### src/rtl/dev_command_router_if.sv
// Command/device/TX signal bundle between uart_rx_controller, the router and its sub-devices.
// slave is the router's view; master is the view of the surrounding logic.
interface dev_command_router_if #(
  parameter int NUM_DEV = 4
);
  logic                   dev_command_started;
  logic                   dev_command_processing;
  logic [7:0]             dev_command;
  logic                   dev_command_data_signal;
  logic                   dev_busy;
  logic [NUM_DEV-1:0]     dev_started_o;
  logic [NUM_DEV-1:0]     dev_processing_o;
  logic [NUM_DEV-1:0]     dev_data_signal_o;
  logic [NUM_DEV-1:0]     dev_busy_i;
  logic [NUM_DEV-1:0]     tx_send_i;
  logic [8*NUM_DEV-1:0]   tx_byte_i;
  logic                   uart_tx_send_byte;
  logic [7:0]             uart_tx_byte;
  logic                   uart_tx_active;

  modport slave (
    input  dev_command_started, dev_command_processing, dev_command,
           dev_command_data_signal, dev_busy_i, tx_send_i, tx_byte_i, uart_tx_active,
    output dev_busy, dev_started_o, dev_processing_o, dev_data_signal_o,
           uart_tx_send_byte, uart_tx_byte
  );

  modport master (
    output dev_command_started, dev_command_processing, dev_command,
           dev_command_data_signal, dev_busy_i, tx_send_i, tx_byte_i, uart_tx_active,
    input  dev_busy, dev_started_o, dev_processing_o, dev_data_signal_o,
           uart_tx_send_byte, uart_tx_byte
  );
endinterface

### src/rtl/dev_command_router.sv
// Routes uart_rx commands to one of NUM_DEV sub-devices, with a per-command watchdog and locked TX ownership.
// Optional: define CMD_ROUTER_NACK_EN to answer unmapped commands with NACK_BYTE.
module dev_command_router #(
  parameter int         NUM_DEV    = 4,
  parameter int         SEL_BITS   = 3,
  parameter int         DEV_BASE   = 2,
  parameter int         TIMEOUT_MS = 1000,
  parameter logic [7:0] NACK_BYTE  = 8'hEE
) (
  input  logic clock,
  input  logic reset,
  input  logic signal_1ms,
  output logic timeout_error,
  output logic tx_conflict,
  dev_command_router_if.slave bus
);
  localparam int OW = (NUM_DEV > 1) ? $clog2(NUM_DEV) : 1;

  typedef enum logic [1:0] {IDLE, ACTIVE, NACK} state_t;

  state_t              state, state_nxt;
  logic [OW-1:0]       owner, tx_owner, sel;
  logic [15:0]         ms_cnt;
  logic [SEL_BITS-1:0] field;
  logic                sel_valid, cmd_accept, conflict_hit;
  logic [NUM_DEV-1:0]  tx_allowed;
  logic                unused_bits;

  assign field      = bus.dev_command[7 -: SEL_BITS];
  assign sel_valid  = (int'(field) >= DEV_BASE) && (int'(field) < DEV_BASE + NUM_DEV);
  assign sel        = OW'(int'(field) - DEV_BASE);
  // No device is ever pulsed in a cycle where reset is asserted.
  assign cmd_accept = (state == IDLE) && bus.dev_command_started && sel_valid && !reset;
  assign unused_bits = ^{bus.dev_command, NACK_BYTE, bus.uart_tx_active};

  always_comb begin
    state_nxt             = state;
    bus.dev_started_o     = '0;
    bus.dev_processing_o  = '0;
    bus.dev_data_signal_o = '0;
    bus.dev_busy          = |bus.dev_busy_i;
    timeout_error         = 1'b0;
    case (state)
      IDLE: begin
        if (cmd_accept) begin
          bus.dev_started_o[sel] = 1'b1;
          state_nxt              = ACTIVE;
        end
`ifdef CMD_ROUTER_NACK_EN
        else if (bus.dev_command_started && !sel_valid && !reset) begin
          state_nxt = NACK;
        end
`endif
      end
      ACTIVE: begin
        bus.dev_processing_o[owner]  = bus.dev_command_processing;
        bus.dev_data_signal_o[owner] = bus.dev_command_data_signal;
        bus.dev_busy                 = bus.dev_busy_i[owner];
        // A normal completion in the same cycle wins over the watchdog.
        if (!bus.dev_command_processing && !bus.dev_busy_i[owner]) begin
          state_nxt = IDLE;
        end else if ((TIMEOUT_MS != 0) && signal_1ms && !reset &&
                     ((32'(ms_cnt) + 32'd1) >= 32'(TIMEOUT_MS))) begin
          timeout_error = 1'b1;
          state_nxt     = IDLE;
        end
      end
`ifdef CMD_ROUTER_NACK_EN
      NACK: begin
        bus.dev_busy = 1'b1;
        if (!bus.uart_tx_active) state_nxt = IDLE;
      end
`endif
      default: state_nxt = IDLE;
    endcase
  end

  // TX mux follows tx_owner, which survives a watchdog abort so late bytes still drain.
  always_comb begin
    tx_allowed            = NUM_DEV'(1) << tx_owner;
    bus.uart_tx_send_byte = bus.tx_send_i[tx_owner];
    bus.uart_tx_byte      = bus.tx_byte_i[8*tx_owner +: 8];
`ifdef CMD_ROUTER_NACK_EN
    if (state == NACK) begin
      tx_allowed            = '0;
      bus.uart_tx_send_byte = !bus.uart_tx_active;
      bus.uart_tx_byte      = NACK_BYTE;
    end
`endif
    conflict_hit = |(bus.tx_send_i & ~tx_allowed);
  end

  always_ff @(posedge clock) begin
    if (reset) begin
      state       <= IDLE;
      owner       <= '0;
      tx_owner    <= '0;
      ms_cnt      <= '0;
      tx_conflict <= 1'b0;
    end else begin
      state <= state_nxt;
      if (conflict_hit) tx_conflict <= 1'b1;
      if (cmd_accept) begin
        owner    <= sel;
        tx_owner <= sel;
        ms_cnt   <= '0;
      end else if ((state == ACTIVE) && signal_1ms && (ms_cnt != 16'hFFFF)) begin
        ms_cnt <= ms_cnt + 16'd1;
      end
    end
  end
endmodule

### src/flat_wrapper.sv
// flat-port wrapper written by rule: the top's interface ports become plain ports
module dev_command_router_flat 
#(
  parameter int         NUM_DEV    = 4,
  parameter int         SEL_BITS   = 3,
  parameter int         DEV_BASE   = 2,
  parameter int         TIMEOUT_MS = 1000,
  parameter logic [7:0] NACK_BYTE  = 8'hEE
)
  (clock, reset, signal_1ms, timeout_error, tx_conflict, bus_dev_command_started, bus_dev_command_processing, bus_dev_command, bus_dev_command_data_signal, bus_dev_busy_i, bus_tx_send_i, bus_tx_byte_i, bus_uart_tx_active, bus_dev_busy, bus_dev_started_o, bus_dev_processing_o, bus_dev_data_signal_o, bus_uart_tx_send_byte, bus_uart_tx_byte);
  dev_command_router_if #(.NUM_DEV(NUM_DEV)) bus_i ();
  input  logic clock;
  input  logic reset;
  input  logic signal_1ms;
  output logic timeout_error;
  output logic tx_conflict;
  input wire logic [$bits(bus_i.dev_command_started)-1:0] bus_dev_command_started;
  input wire logic [$bits(bus_i.dev_command_processing)-1:0] bus_dev_command_processing;
  input wire logic [$bits(bus_i.dev_command)-1:0] bus_dev_command;
  input wire logic [$bits(bus_i.dev_command_data_signal)-1:0] bus_dev_command_data_signal;
  input wire logic [$bits(bus_i.dev_busy_i)-1:0] bus_dev_busy_i;
  input wire logic [$bits(bus_i.tx_send_i)-1:0] bus_tx_send_i;
  input wire logic [$bits(bus_i.tx_byte_i)-1:0] bus_tx_byte_i;
  input wire logic [$bits(bus_i.uart_tx_active)-1:0] bus_uart_tx_active;
  output wire logic [$bits(bus_i.dev_busy)-1:0] bus_dev_busy;
  output wire logic [$bits(bus_i.dev_started_o)-1:0] bus_dev_started_o;
  output wire logic [$bits(bus_i.dev_processing_o)-1:0] bus_dev_processing_o;
  output wire logic [$bits(bus_i.dev_data_signal_o)-1:0] bus_dev_data_signal_o;
  output wire logic [$bits(bus_i.uart_tx_send_byte)-1:0] bus_uart_tx_send_byte;
  output wire logic [$bits(bus_i.uart_tx_byte)-1:0] bus_uart_tx_byte;
  assign bus_i.dev_command_started = bus_dev_command_started;
  assign bus_i.dev_command_processing = bus_dev_command_processing;
  assign bus_i.dev_command = bus_dev_command;
  assign bus_i.dev_command_data_signal = bus_dev_command_data_signal;
  assign bus_i.dev_busy_i = bus_dev_busy_i;
  assign bus_i.tx_send_i = bus_tx_send_i;
  assign bus_i.tx_byte_i = bus_tx_byte_i;
  assign bus_i.uart_tx_active = bus_uart_tx_active;
  assign bus_dev_busy = bus_i.dev_busy;
  assign bus_dev_started_o = bus_i.dev_started_o;
  assign bus_dev_processing_o = bus_i.dev_processing_o;
  assign bus_dev_data_signal_o = bus_i.dev_data_signal_o;
  assign bus_uart_tx_send_byte = bus_i.uart_tx_send_byte;
  assign bus_uart_tx_byte = bus_i.uart_tx_byte;
  dev_command_router #(.NUM_DEV(NUM_DEV), .SEL_BITS(SEL_BITS), .DEV_BASE(DEV_BASE), .TIMEOUT_MS(TIMEOUT_MS), .NACK_BYTE(NACK_BYTE)) u_core (.clock(clock), .reset(reset), .signal_1ms(signal_1ms), .timeout_error(timeout_error), .tx_conflict(tx_conflict), .bus(bus_i));
endmodule
### config.mk
export PLATFORM = asap7
export DESIGN_NAME = dev_command_router_flat
export DESIGN_NICKNAME = d
export VERILOG_FILES = /design/src/rtl/dev_command_router_if.sv /design/src/rtl/dev_command_router.sv /design/src/flat_wrapper.sv
export SDC_FILE = /design/constraint.sdc
export NUM_CORES = 1
export LEC_CHECK = 0
export ABC_AREA = 1
export ABC_CLOCK_PERIOD_IN_PS = 400
export BUFFER_PORTS_ARGS = -buffer_cell BUFx2_ASAP7_75t_R
export CORE_UTILIZATION = 50
export CORNER = BC
export CTS_BUF_LIST = BUFx4_ASAP7_75t_R BUFx8_ASAP7_75t_R
export CTS_CLUSTER_SIZE = 14
export DETAILED_ROUTE_END_ITERATION = 7
export GPL_ROUTABILITY_DRIVEN = 0
export PLACE_DENSITY = 0.89
export SETUP_SLACK_MARGIN = 15.0
export SYNTH_ARGS = -nofsm -noshare
export SYNTH_HDL_FRONTEND = slang
export SYNTH_SLANG_ARGS = --single-unit
### constraint.sdc
# times in ps, capacitances in fF
create_clock -name clock -period 400 [get_ports clock]
set_input_delay 40 -clock clock [delete_from_list [all_inputs] [get_ports clock]]
set_output_delay 40 -clock clock [all_outputs]
set_load 1 [all_outputs]
==> flow_metrics.env, run 1 <==
export IMPL_crit_path_start_kind="register"
export IMPL_drv_slew=0
export IMPL_tightest_slew_ps=105.8
export IMPL_r2r_start="u_core.ms_cnt[0]"
export IMPL_dr_pass1_iters=3
export IMPL_vdd_ir_drop_max_uv=1446
export IMPL_drc=0
export IMPL_cts_sinks=20
export IMPL_synth_xor_area_share_pct=5.288
export IMPL_cts_buffer_depth=2
export IMPL_mappedNetlistNets=256
export IMPL_power_w=0.0001948
export IMPL_rows=25
export IMPL_rsz0062_at_grt="no"
export IMPL_place_hpwl_um=447.8
export IMPL_p_per_area_nw_per_um2=6364
export IMPL_wl_per_cell_um=1.675
export IMPL_clkLatencyLatePin_ps=40
export IMPL_yosysWarnings=1
export IMPL_critPathRequiredTime_ps=360
export IMPL_initial_core_util_pct=52.00
export IMPL_relSlewSlack_pct=66.95
export IMPL_core_um2=46.66
export IMPL_critPathKind="register to output port"
export IMPL_die_height_um=8.965
export IMPL_numCtsBuffers=3
export IMPL_cts_setup_buffers=0
export IMPL_num_vias=2037
export IMPL_syn_inst=201
export IMPL_swShare_pct=31.58
export IMPL_area_growth_pct=26.20
export IMPL_synth_adder_area_share_pct=0
export IMPL_cts_resized=0
export IMPL_drive_above_1_share_pct=44.81
export IMPL_drt_initial_drc_count=25
export IMPL_diodes=0
export IMPL_synthSimpleGateAreaFrac_pct=31.31
export IMPL_crit_fanout=4
export IMPL_clkSlewWorstSetupHoldPaths_ps=19
export IMPL_routed_via_density=6.366
export IMPL_period_minus_slack_ps=305.3
export IMPL_hp_start="reset"
export IMPL_avgSynthCellArea_um2=0.1207
export IMPL_final_setup_skew_ps=2.567
export IMPL_fin_tns_setup_ps=0
export IMPL_nNetsFinal=326
export IMPL_cts_tree="done"
export IMPL_clockRootBuffer="BUFx4"
export IMPL_pwr_share_clk_pct=23.2
export IMPL_yosysSeqAreaShare_pct=24.04
export IMPL_grt_max_degree=18
export IMPL_finalCritPeriodShare_pct=76.32
export IMPL_startpoint="u_core.ms_cnt[0]"
export IMPL_io_pins=79
export IMPL_synth_compound_area_share_pct=31.61
export IMPL_synth_seq_cells=20
export IMPL_setup_viol=0
export IMPL_synth_cell_area_um2=24.26
export IMPL_p_leak_nw=17.28
export IMPL_portBuffers=72
export IMPL_crit_path_end_kind="output port"
export IMPL_synth_comb_area_leader="compound AO/OA/AOI/OAI gates"
export IMPL_grt_usage_pct=8.290
export IMPL_max_freq_ghz=3.276
export IMPL_htreeDepth=1
export IMPL_wl_um=536
export IMPL_max_cap_violations=0
export IMPL_holdBufCountCts=0
export IMPL_grt_pass1_vias=1935
export IMPL_die_w_um=8.965
export IMPL_outcome="finished clean"
export IMPL_combPwrFrac_pct=31.8
export IMPL_intPower_w=0.0001333
export IMPL_grt_pass1_wl_um=837
export IMPL_hold_class="input port to register"
export IMPL_p_sw_w=0.00006154
export IMPL_seq_power_share_pct=45.0
export IMPL_drtAntennaViolNets=0
export IMPL_critPathArrivalTime_ps=265
export IMPL_overflow=0
export IMPL_synth_cell_types=27
export IMPL_hold_viol=0
export IMPL_dieArea_um2=80.37
final timing paths:
path / endpoint / slack, ps / depth (start not counted)
max reg2reg: u_core.ms_cnt[2] / 153 / 8
min reg2reg: u_core.tx_conflict / 36 / 1
max: timeout_error / 95 / 10
min: u_core.tx_conflict / 9 / 2
layout make-up:
cell class	instances	area, um^2
clock buffers	3	0.3062
clock inverters	1	0.07290
fillers	262	16.04
inverters	25	1.152
multi-input cells	149	16.55
flip-flops and latches	20	5.832
well taps	50	1.458
repair buffers	72	5.249
power groups by stage:
stage | logic, W | clock network (W) | registers [W]
2_1_floorplan | 0.0000429 | 0 | 0.0000895
3_3_place_gp | 0.0000615 | 0 | 0.0000904
3_5_place_dp | 0.0000620 | 0 | 0.0000905
4_1_cts | 0.0000621 | 0.0000455 | 0.0000877
5_1_grt | 0.0000645 | 0.0000477 | 0.0000879
6_report | 0.0000619 | 0.0000452 | 0.0000877
per-layer routing:
metal  vias to the layer above  track usage, %  wire [um]
M1                         825               -          -
M2                        1069           16.71        183
M3                         112           17.11        254
M4                          31           2.466         71
M5                           0           3.956         27
M6                           0               0          0
M7                           -               0          0
cell usage in the layout (no fill, tap or decap):
cell type	netlist	layout
BUFx2	4	72
INVx1	22	22
DFFHQNx1	20	20
NOR2x1	19	19
NAND2x1	18	18
AND3x1	12	12
AO21x1	12	12
AOI21x1	12	12
AO22x1	11	11
AND2x2	10	10
AO221x1	9	9
OAI21x1	9	9
OA21x2	9	9
NOR2x2	5	5
XOR2x2	4	4
NAND2x2	4	4
XNOR2x2	4	4
OA211x2	3	3
BUFx4	0	3
INVx2	2	2
NOR3x1	2	2
NAND3x1	2	2
INVx3	1	2
OR2x2	1	1
NOR3x2	1	1
OR4x1	1	1
OA22x2	1	1
synth_stat cells:
| cell | count | area, um^2 |
|---|---|---|
| AND2x2 | 10 | 0.8748 |
| BUFx2 | 4 | 0.2916 |
| NOR3x2 | 1 | 0.2916 |
| NOR3x1 | 2 | 0.3208 |
| AO21x1 | 12 | 1.050 |
| OR4x1 | 1 | 0.1021 |
| INVx3 | 1 | 0.07290 |
| NOR2x1 | 19 | 1.662 |
| OR2x2 | 1 | 0.08748 |
| AND3x1 | 12 | 1.050 |
| OA21x2 | 9 | 0.9185 |
| AO221x1 | 9 | 1.312 |
| OA22x2 | 1 | 0.1458 |
| XNOR2x2 | 4 | 0.6415 |
| OAI21x1 | 9 | 1.050 |
| NAND2x1 | 18 | 1.575 |
| INVx1 | 22 | 0.9623 |
| INVx2 | 2 | 0.1166 |
| NAND3x1 | 2 | 0.3208 |
| NOR2x2 | 5 | 0.7290 |
| NAND2x2 | 4 | 0.5832 |
| DFFHQNx1 | 20 | 5.832 |
| AOI21x1 | 12 | 1.400 |
| OA211x2 | 3 | 0.3499 |
| BUFx6f | 3 | 0.4374 |
| AO22x1 | 11 | 1.443 |
| XOR2x2 | 4 | 0.6415 |
worst max-delay path, cell delays in order, from the launching register on:
cell and delay [ps]:
DFFHQNx1 53, NOR2x2 20, NAND2x1 25, NOR2x2 17, NAND2x1 15, XNOR2x2 30
NAND3x1 11, NOR2x1 11, AOI21x1 13, AND2x2 15, BUFx2 13
cell families after synthesis:
group	Yosys count
flops	20
compound gates	66
simple gates	75
xor+xnor	8
buf+inv	32
per-stage QoR:
step / util [%] / area [um^2] / instances / setup WS [ps] / hold WS (ps)
6_report: 65.63 / 30.62 / 320 / 94.73 / 9.165
5_1_grt: 65.63 / 30.62 / 320 / 86.26 / 8.771
4_1_cts: 65.63 / 30.62 / 320 / 95.42 / 9.152
3_5_place_dp: 64.81 / 30.24 / 316 / 140.6 / 36.67
3_3_place_gp: 64.81 / 30.24 / 316 / 142.7 / 36.10
2_1_floorplan: - / 24.26 / 201 / 166.0 / 34.73
state kept, by name, summed over array words and instances, names as in the netlist:
name	cells
u_core.ms_cnt	16
u_core.owner	2
u_core.state	1
u_core.tx_conflict	1
Note: power is estimated with default switching activity, not from simulation.
==> run 2, diff against run 1 <==
- ABC_CLOCK_PERIOD_IN_PS: 400 -> 300
- clock period: 400 -> 300 ps (I/O delays scaled with it)
==> run 2 against run 1 <==
  * Global-route usage grew 0.23 points
  * Total power grew 42%
  * Non-clock buffer count grew 11
  * Sequential share of layout area decreased by 0.40 points
  * Register-to-register slack worse by 61 ps
  * Cell count rose by 3.4%
  * Combinational power up 42%
  * Sequential power grew 33%
  * Die area unchanged
  * Count of clock-buffer cells in the layout increased by 1
==> flow_metrics.env, run 2 (synthesis gave the netlist of run 1 again) <==
export IMPL_crit_slowest_cell="DFFHQNx2"
export IMPL_final_setup_skew_ps=2.129
export IMPL_nNetsFinal=337
export IMPL_finalCritPeriodShare_pct=92.44
export IMPL_wl_per_cell_um=1.761
export IMPL_cts_tree="done"
export IMPL_power_w=0.0002771
export IMPL_r2r_start="u_core.ms_cnt[9]"
export IMPL_layout_setup_ws_ps=22.68
export IMPL_die_height_um=8.965
export IMPL_drtAntennaViolNets=0
export IMPL_grt_max_degree=17
export IMPL_layout_common_cells="73 x BUFx2, 22 x INVx1, 19 x NOR2x1"
export IMPL_relSlewSlack_pct=81.15
export IMPL_p_leak_nw=19.25
export IMPL_cp_endpoint="timeout_error"
export IMPL_clkSlewWorstSetupHoldPaths_ps=18
export IMPL_num_vias=2130
export IMPL_portBuffers=72
export IMPL_reg_largest_list="u_core.ms_cnt (16), u_core.owner (2)"
export IMPL_io_pins=79
export IMPL_area_growth_pct=31.19
export IMPL_worst_r2r_setup_slack_ps=92
export IMPL_die_w_um=8.965
export IMPL_crit_path_start_kind="register"
export IMPL_fin_tns_setup_ps=0
export IMPL_critPathRequiredTime_ps=270
export IMPL_clkLatencyLatePin_ps=39
export IMPL_max_cap_violations=0
export IMPL_critPathKind="register to output port"
export IMPL_grt_pass1_vias=1951
export IMPL_drc=0
export IMPL_max_freq_ghz=3.606
export IMPL_cts_sinks=20
export IMPL_rows=25
export IMPL_critPathArrivalTime_ps=247
export IMPL_hold_class="input port to register"
export IMPL_cts_buffer_depth=2
export IMPL_drt_initial_drc_count=33
export IMPL_holdWs_ps=11.18
export IMPL_crit_fanout=3
export IMPL_p_per_area_nw_per_um2=8707
export IMPL_top_register="u_core.ms_cnt"
export IMPL_clockRootBuffer="BUFx4"
export IMPL_m4_usage_pct=2.256
export IMPL_rsz0062_at_grt="no"
export IMPL_drv_slew=0
export IMPL_busiest_layer="M3"
export IMPL_setup_viol=0
export IMPL_grtUsagem2_pct=17.84
export IMPL_dieArea_um2=80.37
export IMPL_core_um2=46.66
export IMPL_dr_pass1_iters=4
export IMPL_initial_core_util_pct=52.00
export IMPL_crit_path_end_kind="output port"
export IMPL_wl_um=583
export IMPL_diodes=0
export IMPL_routed_via_density=6.435
export IMPL_numCtsBuffers=3
export IMPL_vdd_ir_drop_max_uv=2203
export IMPL_worstReg2RegEnd="u_core.ms_cnt[6]"
export IMPL_startpoint="u_core.ms_cnt[5]"
export IMPL_layout_cells_most_common="BUFx2"
export IMPL_place_hpwl_um=448
export IMPL_hold_viol=0
export IMPL_worstPathCellList="NOR2x2 > NAND2x1 > NOR2x2 > NAND2x1 > XNOR2x2 > NAND3x1 > NOR2x1 > AOI21x1 > AND2x2 > BUFx2"
export IMPL_tightest_slew_ps=60.32
export IMPL_period_minus_slack_ps=277.3
export IMPL_grt_pass1_wl_um=872
export IMPL_dp_worst_setup_slack_ps=50.64
export IMPL_critPathMaxStageDelay_ps=51
export IMPL_outcome="finished clean"
export IMPL_htreeDepth=1
export IMPL_use_m3_pct=18.12
export IMPL_overflow=0
export IMPL_worst_r2r_cell_count=10
export IMPL_drive_above_1_share_pct=49.82
export IMPL_grt_usage_pct=8.525
export IMPL_largest_reg_flops=16
## run 2: cell count changes in the layout (fill, tap and decap cells not counted), sizes merged
| cell | change |
|---|---|
| INV | -1 |
| BUF | +12 |
## run 2: worst min-delay path by stage
stage                                    end  cells after the start               start  slack [ps]
final                     u_core.tx_conflict                      3               reset          11
after floorplan           u_core.tx_conflict                      1               reset          25
after detailed placement  u_core.tx_conflict                      1  u_core.tx_conflict          37
after global placement    u_core.tx_conflict                      1  u_core.tx_conflict          36
after global routing      u_core.tx_conflict                      3               reset          12
after CTS                 u_core.tx_conflict                      3               reset          12
## run 2: what timing repair did
action	4_1_cts	5_1_grt
hold buffers	1	0
setup buffers	0	9
endpoints found under the hold margin	1	0
pin swaps	0	5
endpoints found under the setup margin	1	1
gates cloned	0	0
resized for setup	3	5
## run 2: power by group
part / switching (W) / leakage (nW) / total [W] / internal, W
registers: 0.00000786 / 3.59 / 0.000117 / 0.000109
clock network: 0.0000333 / 0.381 / 0.0000723 / 0.0000390
logic: 0.0000415 / 15.3 / 0.0000878 / 0.0000463
total: 0.0000827 / 19.3 / 0.000277 / 0.000194
## run 2: worst max-delay path, delay by kind of cell, from the launching register on
| family | cells | cell delay (ps) |
|---|---|---|
| buffers and inverters | 1 | 13 |
| AND/OR/NAND/NOR | 7 | 99 |
| XOR/XNOR | 1 | 30 |
| flip-flops | 1 | 51 |
| AO/OA/AOI/OAI | 1 | 13 |
## run 2: area by class of cell
type	count	area, um^2
fillers	245	14.83
inverters	25	1.152
repair buffers	83	6.197
flip-flops and latches	20	5.934
clock buffers	4	0.4811
multi-input cells	149	16.61
well taps	50	1.458
## run 2: routing by layer
metal / part of all wire, % / routed length, um / up-vias
M1: - / - / 847
M2: 32 / 187 / 1089
M3: 50 / 289 / 162
M4: 14 / 82 / 32
M5: 3.9 / 23 / 0
M6: 0 / 0 / 0
M7: 0 / 0 / -
## run 2: through the flow
stage / instances / utilization, % / area, um^2
floorplan: 201 / - / 24.26
global placement: 317 / 65.00 / 30.33
detailed placement: 317 / 65.00 / 30.33
CTS: 322 / 66.38 / 30.97
global route: 331 / 68.22 / 31.83
finish: 331 / 68.22 / 31.83
==> run 3, diff against run 2 <==
--- a/constraint.sdc
+++ b/constraint.sdc
@@ -3,3 +3,3 @@
 set_input_delay 30 -clock clock [delete_from_list [all_inputs] [get_ports clock]]
 set_output_delay 30 -clock clock [all_outputs]
-set_load 1 [all_outputs]
+set_load 0.5 [all_outputs]
==> run 3 against run 2 <==
  * First-iteration DRC count up 42%
  * Die area unchanged
  * Critical path depth unchanged
  * Clock skew up 0.20 ps
  * Sequential cell count unchanged
  * Largest cell class unchanged
==> flow_metrics.env, run 3 (synthesis gave the netlist of run 1 again) <==
export IMPL_period_minus_slack_ps=275.4
export IMPL_setup_viol=0
export IMPL_overflow=0
export IMPL_nNetsFinal=338
export IMPL_initial_core_util_pct=52.00
export IMPL_drv_slew=0
export IMPL_layout_common_cells="73 x BUFx2, 22 x INVx1, 19 x NOR2x1"
export IMPL_num_vias=2114
export IMPL_diodes=0
export IMPL_wl_um=565
export IMPL_p_per_area_nw_per_um2=8623
export IMPL_core_um2=46.66
export IMPL_dr_pass1_iters=4
export IMPL_holdPathStages=3
export IMPL_crit_fanout=3
export IMPL_reg_largest_list="u_core.ms_cnt (16), u_core.owner (2)"
export IMPL_seqCellArea_um2=5.919
export IMPL_relSlewSlack_pct=81.38
export IMPL_fin_tns_setup_ps=0
export IMPL_crit_path_end_kind="output port"
export IMPL_layout_cells_most_common="BUFx2"
export IMPL_layout_setup_ws_ps=24.61
export IMPL_finalCritPeriodShare_pct=91.80
export IMPL_vdd_ir_drop_max_uv=2914
export IMPL_worstReg2RegEnd="u_core.ms_cnt[6]"
export IMPL_final_setup_skew_ps=2.326
export IMPL_grt_pass1_wl_um=876
export IMPL_io_pins=79
export IMPL_n_fill_cell=249
export IMPL_worst_r2r_cell_count=10
export IMPL_dieArea_um2=80.37
export IMPL_multi_input_area_um2=16.61
export IMPL_drc=0
export IMPL_portBuffers=72
export IMPL_top_register="u_core.ms_cnt"
export IMPL_max_freq_ghz=3.631
export IMPL_htreeDepth=1
export IMPL_hold_class="input port to register"
export IMPL_critPathRequiredTime_ps=270
export IMPL_hold_viol=0
export IMPL_drtAntennaViolNets=0
export IMPL_largest_reg_flops=16
export IMPL_dp_worst_setup_slack_ps=50.30
export IMPL_max_cap_violations=0
export IMPL_hold_path_end="u_core.tx_conflict"
export IMPL_tightest_slew_ps=59.57
export IMPL_rows=25
export IMPL_grt_max_degree=17
export IMPL_critPathArrivalTime_ps=245
export IMPL_rsz0062_at_grt="no"
export IMPL_cts_tree="done"
export IMPL_clkSlewWorstSetupHoldPaths_ps=17
export IMPL_area_growth_pct=31.49
export IMPL_critPathKind="register to output port"
export IMPL_hp_start="reset"
export IMPL_crit_path_start_kind="register"
export IMPL_place_hpwl_um=445.6
export IMPL_clockRootBuffer="BUFx4"
export IMPL_die_w_um=8.965
export IMPL_grt_usage_pct=8.468
export IMPL_worst_r2r_setup_slack_ps=92
export IMPL_cts_sinks=20
export IMPL_outcome="finished clean"
export IMPL_die_height_um=8.965
export IMPL_drive_above_1_share_pct=49.65
export IMPL_p_leak_nw=19.35
export IMPL_clkLatencyLatePin_ps=39
export IMPL_r2r_start="u_core.ms_cnt[9]"
export IMPL_grt_pass1_vias=1983
export IMPL_drt_initial_drc_count=47
export IMPL_numCtsBuffers=3
export IMPL_wl_per_cell_um=1.702
export IMPL_routed_via_density=6.367
export IMPL_cts_buffer_depth=2
[run 3: cell count changes in the layout (fill, tap and decap cells not counted), sizes merged]
cell / previous run / this run
BUF: 87 / 88
[run 3: how the worst max path moves through the flow]
stage | slack, ps | end | cells past startpoint | from
6_report | 25 | timeout_error | 10 | u_core.ms_cnt[4]
5_1_grt | 16 | timeout_error | 10 | u_core.ms_cnt[4]
4_1_cts | 16 | timeout_error | 10 | u_core.ms_cnt[4]
3_5_place_dp | 50 | timeout_error | 10 | u_core.ms_cnt[0]
3_3_place_gp | 54 | timeout_error | 10 | u_core.ms_cnt[0]
2_1_floorplan | 77 | timeout_error | 9 | u_core.ms_cnt[0]
[run 3: per-stage QoR]
stage	utilization, %	std cells	total power, W	area [um^2]	hold WS [ps]
global route	68.38	332	0.0002810	31.90	11.28
CTS	66.22	321	0.0002706	30.90	0.001998
detailed placement	65.00	317	0.0002022	30.33	36.47
global placement	65.00	317	0.0002012	30.33	36.06
floorplan	-	201	0.0001748	24.26	24.73
finish	68.38	332	0.0002751	31.90	11.28
[run 3: routing by layer]
layer	wire, um	GRT usage (%)	part of all wire, %
M2	199	18.29	35
M3	269	17.19	48
M4	72	2.204	13
M5	23	3.352	4.1
M6	0	0	0
M7	0	0	0
[run 3: area by class of cell]
cell class	count	share of cell area, %
tap	50	4.570
sequential	20	18.56
timing repair buffer	84	19.70
inverter	25	3.611
multi-input combinational	149	52.06
clock buffer	4	1.508
[run 3: critical path: stages, from the launching register on]
cell and delay, ps:
DFFHQNx2 49, NOR2x2 16, NAND2x1 19, NOR2x2 13, NAND2x1 14, XNOR2x2 30
NAND3x1 11, NOR2x1 11, AOI21x1 13, AND2x2 16, BUFx2 12
[run 3: where the power goes]
group	total, W	switching, W	internal, W
clock	0.0000721	0.0000331	0.0000390
sequential	0.000117	0.00000782	0.000109
combinational	0.0000861	0.0000395	0.0000466
[run 3: timing repair]
item | in CTS | in global routing
gates resized for setup | 3 | 4
setup buffers | 0 | 10
endpoints found under the hold margin | 0 | 1
setup endpoints to repair | 1 | 1
pin swaps | 0 | 6
hold buffers | 0 | 1
